### config.mk
export PLATFORM = asap7
export DESIGN_NAME = fetch_unit
export DESIGN_NICKNAME = d
export VERILOG_FILES = /design/src/rtl/fetch_pkg.sv /design/src/rtl/fetch_skid_buf.sv /design/src/rtl/fetch_unit.sv
export SDC_FILE = /design/constraint.sdc
export NUM_CORES = 1
export LEC_CHECK = 0
export BUFFER_PORTS_ARGS = -buffer_cell BUFx2_ASAP7_75t_R
export CAP_MARGIN = 10
export CELL_PAD_IN_SITES_DETAIL_PLACEMENT = 1
export CELL_PAD_IN_SITES_GLOBAL_PLACEMENT = 1
export CORE_ASPECT_RATIO = 1.5
export CORE_MARGIN = 1.2
export CORE_UTILIZATION = 39
export CORNER = BC
export DETAILED_ROUTE_END_ITERATION = 16
export GPL_ROUTABILITY_DRIVEN = 1
export PLACE_DENSITY = 0.78
export SLEW_MARGIN = 15
export SYNTH_ARGS = -nofsm -noshare
export SYNTH_HDL_FRONTEND = slang
export SYNTH_SLANG_ARGS = --single-unit
export TNS_END_PERCENT = 5
### constraint.sdc
# times in ps, capacitances in fF
create_clock -name Clock -period 215 [get_ports Clock]
set_input_delay 43 -clock Clock [delete_from_list [all_inputs] [get_ports Clock]]
set_output_delay 43 -clock Clock [all_outputs]
set_load 10 [all_outputs]
### src/rtl/fetch_pkg.sv
// Shared constants and state type for the instruction fetch unit.
package fetch_pkg;

    localparam logic [31:0] NOP_INSTR        = 32'h0000_0013;
    localparam logic [31:0] DEFAULT_RESET_PC = 32'h0000_0000;

    typedef enum logic [1:0] {
        BOOT = 2'd0,
        RUN  = 2'd1,
        HOLD = 2'd2
    } fetch_state_t;

endpackage

### src/rtl/fetch_skid_buf.sv
// One-entry instruction + PC buffer; captures the memory output when decode stalls.
module fetch_skid_buf (
    input  logic        clk,
    input  logic        rst,
    input  logic        load,
    input  logic        clear,
    input  logic [31:0] inst_in,
    input  logic [31:0] pc_in,
    output logic [31:0] inst,
    output logic [31:0] pc,
    output logic        valid
);

    logic [31:0] inst_q, inst_d;
    logic [31:0] pc_q, pc_d;
    logic        valid_q, valid_d;

    always_comb begin
        inst_d  = inst_q;
        pc_d    = pc_q;
        valid_d = valid_q;
        if (clear) begin
            valid_d = 1'b0;
        end else if (load) begin
            inst_d  = inst_in;
            pc_d    = pc_in;
            valid_d = 1'b1;
        end
    end

    always_ff @(posedge clk) begin
        if (rst) begin
            inst_q  <= '0;
            pc_q    <= '0;
            valid_q <= 1'b0;
        end else begin
            inst_q  <= inst_d;
            pc_q    <= pc_d;
            valid_q <= valid_d;
        end
    end

    assign inst  = inst_q;
    assign pc    = pc_q;
    assign valid = valid_q;

endmodule

### src/rtl/fetch_unit.sv
// Instruction fetch front end over a one-cycle synchronous program memory.
// FETCH_MISALIGN_TRAP_EN: misaligned redirects raise a sticky fetch_fault instead of being aligned.
module fetch_unit
    import fetch_pkg::*;
#(
    parameter logic [31:0] RESET_PC  = DEFAULT_RESET_PC,
    parameter int unsigned MEM_BYTES = 256
) (
    input  logic        Clock,
    input  logic        Reset,
    output logic [31:0] PC,
    output logic        flush,
    input  logic [31:0] instruction,
    input  logic        stall,
    input  logic        redirect_valid,
    input  logic [31:0] redirect_target,
    output logic [31:0] inst_out,
    output logic [31:0] pc_out,
    output logic        valid_out,
    output logic        fetch_fault
);

    if (RESET_PC >= MEM_BYTES) begin : g_reset_pc_range
        $error("fetch_unit: RESET_PC lies outside program memory");
    end

    fetch_state_t state_q, state_d;
    logic [31:0]  pc_q, pc_d;
    logic [31:0]  resp_pc_q, resp_pc_d;
    logic [31:0]  target_aligned;
    logic         skid_load, skid_clear, skid_valid, use_skid;
    logic [31:0]  skid_inst, skid_pc;
    logic         fault_active;

    assign target_aligned = redirect_target & ~32'h3;

    // Redirect outranks stall in every state and always restarts from BOOT.
    always_comb begin
        pc_d       = pc_q;
        resp_pc_d  = resp_pc_q;
        state_d    = state_q;
        skid_load  = 1'b0;
        skid_clear = 1'b0;
        if (redirect_valid) begin
            pc_d       = target_aligned;
            state_d    = BOOT;
            skid_clear = 1'b1;
        end else begin
            case (state_q)
                BOOT: begin
                    pc_d      = pc_q + 32'd4;
                    resp_pc_d = pc_q;
                    state_d   = RUN;
                end
                RUN: begin
                    resp_pc_d = pc_q;
                    if (stall) begin
                        skid_load = 1'b1;
                        state_d   = HOLD;
                    end else begin
                        pc_d = pc_q + 32'd4;
                    end
                end
                HOLD: begin
                    if (!stall) begin
                        pc_d       = pc_q + 32'd4;
                        resp_pc_d  = pc_q;
                        state_d    = RUN;
                        skid_clear = 1'b1;
                    end
                end
                default: state_d = BOOT;
            endcase
        end
    end

    always_ff @(posedge Clock) begin
        if (Reset) begin
            state_q   <= BOOT;
            pc_q      <= RESET_PC;
            resp_pc_q <= '0;
        end else begin
            state_q   <= state_d;
            pc_q      <= pc_d;
            resp_pc_q <= resp_pc_d;
        end
    end

    fetch_skid_buf u_skid (
        .clk     (Clock),
        .rst     (Reset),
        .load    (skid_load),
        .clear   (skid_clear),
        .inst_in (instruction),
        .pc_in   (resp_pc_q),
        .inst    (skid_inst),
        .pc      (skid_pc),
        .valid   (skid_valid)
    );

`ifdef FETCH_MISALIGN_TRAP_EN
    logic fault_q, fault_d;

    always_comb begin
        fault_d = fault_q;
        if (redirect_valid) fault_d = |redirect_target[1:0];
    end

    always_ff @(posedge Clock) begin
        if (Reset) fault_q <= 1'b0;
        else       fault_q <= fault_d;
    end

    assign fault_active = fault_q;
`else
    assign fault_active = 1'b0;
`endif

    assign PC          = pc_q;
    assign flush       = Reset | redirect_valid;
    assign valid_out   = (state_q != BOOT) && !flush && !fault_active;
    assign use_skid    = (state_q == HOLD) && skid_valid;
    assign fetch_fault = fault_active & ~Reset;

    always_comb begin
        inst_out = NOP_INSTR;
        pc_out   = '0;
        if (valid_out) begin
            inst_out = use_skid ? skid_inst : instruction;
            pc_out   = use_skid ? skid_pc   : resp_pc_q;
        end
    end

endmodule

==> results.yml, run 1 <==
clocking:
  cts.root.buffer_cell: "BUFx4"
  path_clk_slew_ps: 12
  clock_path_buffers: 2
  clk_latency_ps: 63
  h-tree-depth: 4
  cts_tree: "built"
  cts.sinks: 125
  cts_buffers: 17
placed_design:
  dp_slack_ps: -7.52
  io_buffers: 159
  gp_congestion: 0.526
  place_hpwl_um: 1770
critical_path:
  startpoint: "state_q[0]"
  crit_end: "inst_out[8]"
  cp_max_fo: 9
  start_kind: "register"
  r2r_setup_slack_ps: -0.7
  ff2ff_path_depth: 8
  critPathKind: "reg -> out"
  r2r-end: "PC[10]"
  r2r-start: "state_q[1]"
  end_kind: "primary output"
  required_ps: 172
  crit_arrival_ps: 233
detailed_routing:
  via_per_inst: 7.10
  wl_m2_um: 1000
  routed-wl-m3_um: 1380
  drc: 0
  num_vias: 8176
  drtIter0Drc: 254
  drtAntennaViolNets: 0
  drt_pass1_iterations: 4
  wl_m4_um: 224
  routed_wl_um: 2680
  wl_per_cell_um: 2.33
timing:
  rsz0062_at_grt: "yes"
  finClkSkew_ps: 3.96
  setup_viol: 64
  slew_viol_final: 0
  min_period_ps: 276
  hold_viol: 0
  worst_slew_pin_slew_ps: 85.1
  hold_ws_ps: 2.93
  maxSlewHeadroom: 0.734
  fmax_mhz: 3620
  finalWorstSetupSlack_ps: -61.2
  min_period_over_period: 1.28
die:
  placeableCoreArea_um2: 240
  start_util: 0.399
  die_x_um: 15.2
  rows: 70
  ios: 167
  die_h_um: 21.6
  dieArea_um2: 328
synth:
  synth.yosys.seq_area_share: 0.381
  ys_ff_latch: 125
  async_flop_share: 0
  netlist_area_um2: 95.6
  yosysWarningCount: 1
  synthCells: 766
  yosysMostFrequentCell: "OA211x2"
  post-synth-top-area-cell: "DFFHQNx1"
  synth_cell_types: 29
  synthTopCellsByArea: "DFFHQNx1 38%, OA211x2 19%, NAND2x1 12%, BUFx2 5.6%, AO21x1 3.9%"
  synth_common_cells: "159 x OA211x2, 135 x NAND2x1, 125 x DFFHQNx1, 77 x INVx1, 73 x BUFx2"
  syn_avg_cell_area_um2: 0.125
  synth_ff_type: "DFFHQNx1"
  yosysTopAreaCellShare: 0.381
global_route:
  grt-ovfl-total: 0
  grt_max_degree: 101
  track_usage: 0.0916
  grtUsagem3: 0.195
  grt.busiest_layer: "M3"
  grt_pass1_vias: 7617
  grt_pass1_wl_um: 3870
  grt_use_m4: 0.0287
  globalRoutem2Util: 0.195
pwr:
  comb_power_share: 0.155
  p_clk_frac: 0.484
  p_int_w: 0.00200
  peakVddDrop_mv: 8.28
  p_leak_nw: 96.2
  switching_share: 0.252
  p_seq_frac: 0.361
  p_per_area_mw_per_mm2: 20500
  power_switching_w: 0.000672
run_status:
  violations: "setup timing"
  status: "finished with violations"
layout:
  drive_gt1_frac: 0.523
  syn_to_final_growth_pct: 35.8
  final_nets: 1066
  n_antenna_cell: 0
min_path:
  hp-class: "in -> reg"
job:
  drv_cap: 0
## layer usage
metal  share of wire  vias up
M7                 0        -
M6                 0        0
M5             0.029        0
M4             0.083       77
M3              0.51      429
M2              0.37     4487
M1                 -     3183
## stage by stage
step           TNS, ps  instance area [µm²]  total power (W)  std cells  utilization
2_1_floorplan   -0.165                 96.1          0.00127        770            -
3_3_place_gp     -8.91                  113          0.00136       1059        0.471
3_5_place_dp     -16.9                  113          0.00137       1059        0.471
4_1_cts          -3502                  125          0.00266       1124        0.523
5_1_grt          -4090                  130          0.00272       1151        0.542
6_report         -3604                  130          0.00267       1151        0.542
## cell families (layout without fill, tap and decap cells)
logic type      count (synthesis)  in the layout  share of synthesized area
compound gates                243            244                      0.285
xor+xnor                        9              9                     0.0151
fa+ha+maj                       2              2                    0.00274
buf+inv                       152            390                     0.0933
flops                         125            125                      0.381
other cells                     1              5                   0.000457
simple gates                  234            236                      0.222
## worst min path at each step
stage | start | endpoint | slack [ps] | cells past startpoint
after global placement | resp_pc_q[5] | u_skid.pc[5] | 53 | 2
after global routing | instruction[5] | u_skid.inst[5] | 0.6 | 2
final | instruction[5] | u_skid.inst[5] | 3 | 2
after CTS | instruction[7] | u_skid.inst[7] | 0.03 | 2
after floorplan | stall | state_q[1] | 42 | 1
after detailed placement | resp_pc_q[10] | u_skid.pc[10] | 54 | 2
## final cells by class
| class | instances | area (µm²) |
|---|---|---|
| Clock buffer | 26 | 6.42 |
| Clock inverter | 6 | 0.539 |
| Fill cell | 1688 | 110 |
| Inverter | 77 | 3.43 |
| Multi-Input combinational cell | 491 | 51.0 |
| Sequential cell | 125 | 36.5 |
| Tap cell | 140 | 4.08 |
| Tie cell | 5 | 0.219 |
| Timing Repair Buffer | 281 | 27.7 |
## placed cells by master, fill, tap and decap left out, drive strengths merged
cell	instances
OR5	12
AO32	13
AO22	5
XNOR2	8
AND2	9
AO221	6
OR4	17
OA31	1
BUF	307
MAJ	2
AOI21	3
OAI21	3
NOR2	12
AO21	43
AND3	13
INV	83
NAND2	135
DFFHQN	125
OA21	11
AND5	2
OR3	27
TIELO	5
OR2	9
XOR2	1
OA211	159
## sequential cells by signal, indices dropped and copies added (netlist names)
signal and count:
PC 30, resp_pc_q 30, state_q 2, u_skid.inst 32, u_skid.pc 30, u_skid.valid 1
## worst max-delay path: stages (launching register included)
cell and delay, ps:
DFFHQNx2 50, BUFx3 18, AND3x4 26, BUFx12f 17, NAND2x1 7, OA211x2 26, BUFx3 21
## what timing repair did
| item | CTS | global route |
|---|---|---|
| pin swaps | 4 | 16 |
| gates cloned | 1 | 10 |
| endpoints found under the hold margin | 31 | 12 |
| hold buffers | 31 | 12 |
| setup endpoints to repair | 65 | 68 |
| resized for setup | 133 | 66 |
| setup buffers | 1 | 5 |
## power by group through the flow
stage / Combinational (W) / Sequential [W] / Clock, W
after floorplan: 0.000277 / 0.000991 / 0
after global placement: 0.000377 / 0.000987 / 0
after detailed placement: 0.000379 / 0.000988 / 0
after CTS: 0.000400 / 0.000962 / 0.00130
after global routing: 0.000430 / 0.000964 / 0.00133
final: 0.000414 / 0.000963 / 0.00129
No activity file was read; power rests on OpenSTA's default activity.
==> run 2, diff against run 1 <==
Settings changed: ABC_AREA set to 1, PLACE_DENSITY 0.78 to 0.77.
==> results.yml, run 2 <==
synth:
  synthCells: 811
  async_flop_share: 0
  yosysTopAreaCellShare: 0.359
  synthTopCellsByArea: "DFFHQNx1 36%, NAND2x1 12%, OA211x2 11%, AOI21x1 8.8%, AO21x1 6.6%"
  synth_adder_area_share: 0.00258
  synth.yosys.seq_area_share: 0.359
  synth_xor_xnor_area_share: 0.00631
  ys_ff_latch: 125
  synth_common_cells: "135 x NAND2x1, 125 x DFFHQNx1, 92 x OA211x2, 77 x AO21x1, 77 x AOI21x1"
  yosysWarningCount: 1
  synth_cell_types: 33
  synth_ff_type: "DFFHQNx1"
  netlist_area_um2: 102
  syn_avg_cell_area_um2: 0.125
  synth-compound-area-share: 0.330
  post-synth-top-area-cell: "DFFHQNx1"
  synth_comb_area_leader: "compound AO/OA/AOI/OAI gates"
  synthSimpleGateAreaFrac: 0.211
  yosysMostFrequentCell: "NAND2x1"
critical_path:
  r2r-start: "state_q[1]"
  ff2ff_path_depth: 8
  cp_cell_sequence: "BUFx6f > AO21x2 > BUFx4f > AO21x1 > AOI21x1 > BUFx6f"
  r2r-end: "PC[25]"
  crit_path_max_incr_delay_ps: 46
  start_kind: "register"
  cp_max_fo: 10
  crit_arrival_ps: 229
  end_kind: "primary output"
  critPathKind: "reg -> out"
  crit_top_cell: "BUFx6f"
  r2r_setup_slack_ps: 14
  crit_path_top_delay_cell: "DFFHQNx2"
  required_ps: 172
placed_design:
  gp_congestion: 0.546
  dp_slack_ps: -10.5
  io_buffers: 159
  place_hpwl_um: 1960
  post_dp_cell_area_um2: 117
layout:
  design_area_um2: 131
  final_core_util: 0.515
  largest_reg_flops: 32
  final_nets: 1087
  final_cell_mix: "135 x NAND2x1, 134 x BUFx2, 119 x DFFHQNx1"
  syn_to_final_growth_pct: 29.2
  n_antenna_cell: 0
  drive_gt1_frac: 0.433
  layout_commonest_cell: "NAND2x1"
clocking:
  h-tree-depth: 4
  cts.root.buffer_cell: "BUFx4"
  clock_path_buffers: 2
  path_clk_slew_ps: 11
  clk_latency_ps: 63
  cts_buffers: 17
  cts.sinks: 125
  cts_tree: "built"
pwr:
  p_per_area_mw_per_mm2: 18700
  peakVddDrop_mv: 5.98
  p_leak_nw: 89.2
detailed_routing:
  routed-wl-m3_um: 1430
  drtAntennaViolNets: 0
  routed_wl_um: 2700
  num_vias: 7972
  via_per_inst: 6.78
  drt_pass1_iterations: 4
  drtIter0Drc: 143
  wl_per_cell_um: 2.30
  wl_m4_um: 223
  wl_m2_um: 968
  drc: 0
die:
  die_x_um: 15.6
  ios: 167
  rows: 72
  placeableCoreArea_um2: 255
  dieArea_um2: 345
  die_h_um: 22.2
  start_util: 0.398
min_path:
  hp-class: "in -> reg"
  hold_depth: 4
  hold_end: "PC[11]"
  hold_start: "redirect_target[11]"
global_route:
  grt_pass1_vias: 7611
  grt_pass1_wl_um: 4060
  track_usage: 0.0925
  grt-ovfl-total: 0
  grt_max_degree: 47
timing:
  finalSetupTns_ps: -3340
  slew_viol_final: 0
  finClkSkew_ps: 4.34
  rsz0062_at_grt: "yes"
  fmax_mhz: 3680
  min_period_ps: 272
  maxSlewHeadroom: 0.642
  worst_slew_pin_slew_ps: 115
  setup_viol: 63
  min_period_over_period: 1.26
  finalWorstSetupSlack_ps: -56.7
  hold_viol: 0
job:
  drv_cap: 0
run_status:
  status: "finished with violations"
  violations: "setup timing"
-- run 2: cell types whose count changed in the layout (fill, tap and decap cells not counted), sizes merged, moves of 8 or more --
| cell | previous run | this run |
|---|---|---|
| AOI21 | 3 | 77 |
| OA211 | 159 | 92 |
| AO21 | 43 | 78 |
| NOR2 | 12 | 42 |
| BUF | 307 | 279 |
| OR3 | 27 | 0 |
| OAI21 | 3 | 18 |
| OR4 | 17 | 2 |
| AO32 | 13 | 0 |
| OR5 | 12 | 0 |
| AOI22 | 0 | 11 |
| NAND3 | 0 | 10 |
| XNOR2 | 8 | 0 |
-- run 2: logic make-up (layout without fill, tap and decap cells) --
logic type	Yosys count	count (layout)
xor+xnor	4	4
buf+inv	149	366
fa+ha+maj	2	2
flops	125	125
compound gates	304	304
other cells	1	5
simple gates	226	226
-- run 2: report_power, final --
part           total, W  internal (W)  switching, W
clock           0.00107      0.000690      0.000382
sequential     0.000981      0.000933     0.0000472
combinational  0.000409      0.000174      0.000235
total           0.00246       0.00180      0.000664
-- run 2: worst max-delay path by stage --
stage	from	slack, ps	to
2_1_floorplan	redirect_valid	-2	inst_out[23]
3_3_place_gp	redirect_valid	-10	pc_out[20]
3_5_place_dp	redirect_valid	-11	pc_out[20]
4_1_cts	state_q[1]	-57	pc_out[23]
5_1_grt	state_q[1]	-66	pc_out[17]
6_report	state_q[1]	-57	pc_out[12]
-- run 2: timing repair --
action / 4_1_cts / 5_1_grt
gates resized for setup: 115 / 86
hold buffers: 28 / 16
pin swaps: 0 / 2
setup buffers: 0 / 3
cloned: 0 / 2
endpoints found under the hold margin: 28 / 16
endpoints found under the setup margin: 64 / 73
-- run 2: metal layers --
| layer | up-vias | share of wire | track usage |
|---|---|---|---|
| M7 | - | 0 | 0 |
| M6 | 0 | 0 | 0 |
| M5 | 0 | 0.028 | 0.0256 |
| M1 | 3160 | - | - |
| M3 | 422 | 0.53 | 0.200 |
| M2 | 4310 | 0.36 | 0.195 |
| M4 | 80 | 0.083 | 0.0269 |
-- run 2: final cells by class --
type	instances	area (µm²)
timing repair buffer	253	24.7
multi-input combinational	536	56.0
tap	144	4.20
clock buffer	26	5.25
sequential	125	36.5
timing repair inverter	1	0.102
inverter	80	3.78
clock inverter	6	0.467
fill	1774	124
tie	5	0.219
-- run 2: stage by stage --
stage | hold WS [ps] | total power [W] | std cells
after floorplan | 35.1 | 0.00130 | 815
after global placement | 35.8 | 0.00138 | 1095
after detailed placement | 36.2 | 0.00138 | 1095
after CTS | 0.0970 | 0.00246 | 1155
after global routing | 0.916 | 0.00253 | 1176
final | 3.85 | 0.00246 | 1176
-- run 2: worst max-delay path, delay by kind of cell, from the launching register on --
family	cells	cell delay [ps]
flops	1	45
buf+inv	3	58
compound gates	3	59
==> run 3, diff against run 2 <==
Settings changed: PLACE_DENSITY 0.77 to unset, PLACE_DENSITY_LB_ADDON set to 0.1.
==> results.yml, run 3 (same netlist as run 2, synthesis figures left out) <==
run_status:
  status: "finished with violations"
  violations: "setup timing"
global_route:
  grt_pass1_vias: 7821
  grt-ovfl-total: 0
  grt_max_degree: 47
  track_usage: 0.0936
  grt_pass1_wl_um: 4120
critical_path:
  crit_family: "buffers and inverters"
  required_ps: 172
  crit_buf_inv: 4
  crit_arrival_ps: 240
  cp_max_fo: 18
  end_kind: "primary output"
  crit_path_max_incr_delay_ps: 46
  start_kind: "register"
  critPathKind: "reg -> out"
  crit_path_top_delay_cell: "DFFHQNx2"
  cp_cell_sequence: "INVx2 > AND3x4 > INVx2 > BUFx6f > AOI21x1 > BUFx6f"
die:
  die_x_um: 15.6
  die_h_um: 22.2
  placeableCoreArea_um2: 255
  dieArea_um2: 345
  start_util: 0.398
  rows: 72
  ios: 167
clocking:
  path_clk_slew_ps: 11
  h-tree-depth: 4
  cts_tree: "built"
  cts_buffers: 17
  clock_path_buffers: 2
  clk_latency_ps: 65
  cts.root.buffer_cell: "BUFx4"
  cts.sinks: 125
timing:
  setup_viol: 63
  rsz0062_at_grt: "yes"
  finalWorstSetupSlack_ps: -67.7
  worst_slew_pin_slew_ps: 156
  min_period_ps: 283
  slew_viol_final: 0
  maxSlewHeadroom: 0.513
  min_period_over_period: 1.31
  fmax_mhz: 3540
  hold_ws_ps: 4.34
  hold_viol: 0
  finClkSkew_ps: 6.56
pwr:
  p_per_area_mw_per_mm2: 19700
  peakVddDrop_mv: 6.55
  power_w: 0.00261
  p_leak_nw: 90.3
layout:
  final_nets: 1093
  final_cell_mix: "139 x BUFx2, 134 x NAND2x1, 114 x DFFHQNx1"
  syn_to_final_growth_pct: 30.2
  design_area_um2: 132
  largest_reg_flops: 32
  n_antenna_cell: 0
  drive_gt1_frac: 0.441
  layout_commonest_cell: "BUFx2"
placed_design:
  place_hpwl_um: 2040
  post_dp_cell_area_um2: 117
  gp_congestion: 0.538
  io_buffers: 159
detailed_routing:
  drt_pass1_iterations: 4
  drtIter0Drc: 154
  num_vias: 7891
  drc: 0
  wl_per_cell_um: 2.26
  routed_wl_um: 2670
  drtAntennaViolNets: 0
  via_per_inst: 6.68
min_path:
  hp-class: "in -> reg"
job:
  drv_cap: 0
[run 3: changes by cell type in the layout (fill, tap and decap cells not counted), sizes merged]
| cell | delta |
|---|---|
| INV | -3 |
| BUF | +9 |
[run 3: per-layer routing]
layer	vias up	track usage	wire (µm)
M2	4294	0.187	987
M7	-	0	0
M5	0	0.0241	69
M4	77	0.0315	185
M3	348	0.209	1420
M6	0	0	0
M1	3172	-	-
[run 3: area by class of cell]
class | instances | area (µm²)
Clock buffer | 29 | 6.34
Clock inverter | 3 | 0.248
Fill cell | 1772 | 123
Inverter | 80 | 3.73
Multi-Input combinational cell | 536 | 56.1
Sequential cell | 125 | 36.6
Tap cell | 144 | 4.20
Tie cell | 5 | 0.219
Timing Repair Buffer | 259 | 24.8
Timing Repair inverter | 1 | 0.102
[run 3: per-stage QoR]
step	cells	setup TNS, ps	setup WS, ps	util
after global routing	1182	-4168	-74.5	0.519
after detailed placement	1100	-738	-16.4	0.460
after CTS	1154	-3674	-65.5	0.506
after global placement	1100	-651	-14.1	0.460
after floorplan	815	-64.0	-1.93	-
final	1182	-3693	-67.7	0.519
[run 3: path summary, 6_finish.rpt]
path	from	to	slack, ps	depth (start not counted)
max	state_q[1]	pc_out[18]	-68	6
min	redirect_target[2]	PC[2]	4	3
max reg2reg	PC[2]	PC[28]	9	7
min reg2reg	u_skid.pc[20]	u_skid.pc[20]	36	1
[run 3: repair_timing]
item                       CTS  global route
hold endpoints to repair    22            22
hold buffers                22            22
pin swaps                    2            11
setup buffers                0             3
gates cloned                 0             3
setup endpoints to repair   65            73
gates resized for setup    152            41
[run 3: power breakdown]
part	leakage, nW	switching (W)	internal, W
combinational	63.2	0.000231	0.000173
sequential	20.8	0.0000493	0.000934
clock	6.30	0.000383	0.000842
[run 3: tightest hold or removal path: cells and delay by family]
family | cells | cell delay [ps]
compound gates | 2 | 26
buf+inv | 1 | 10
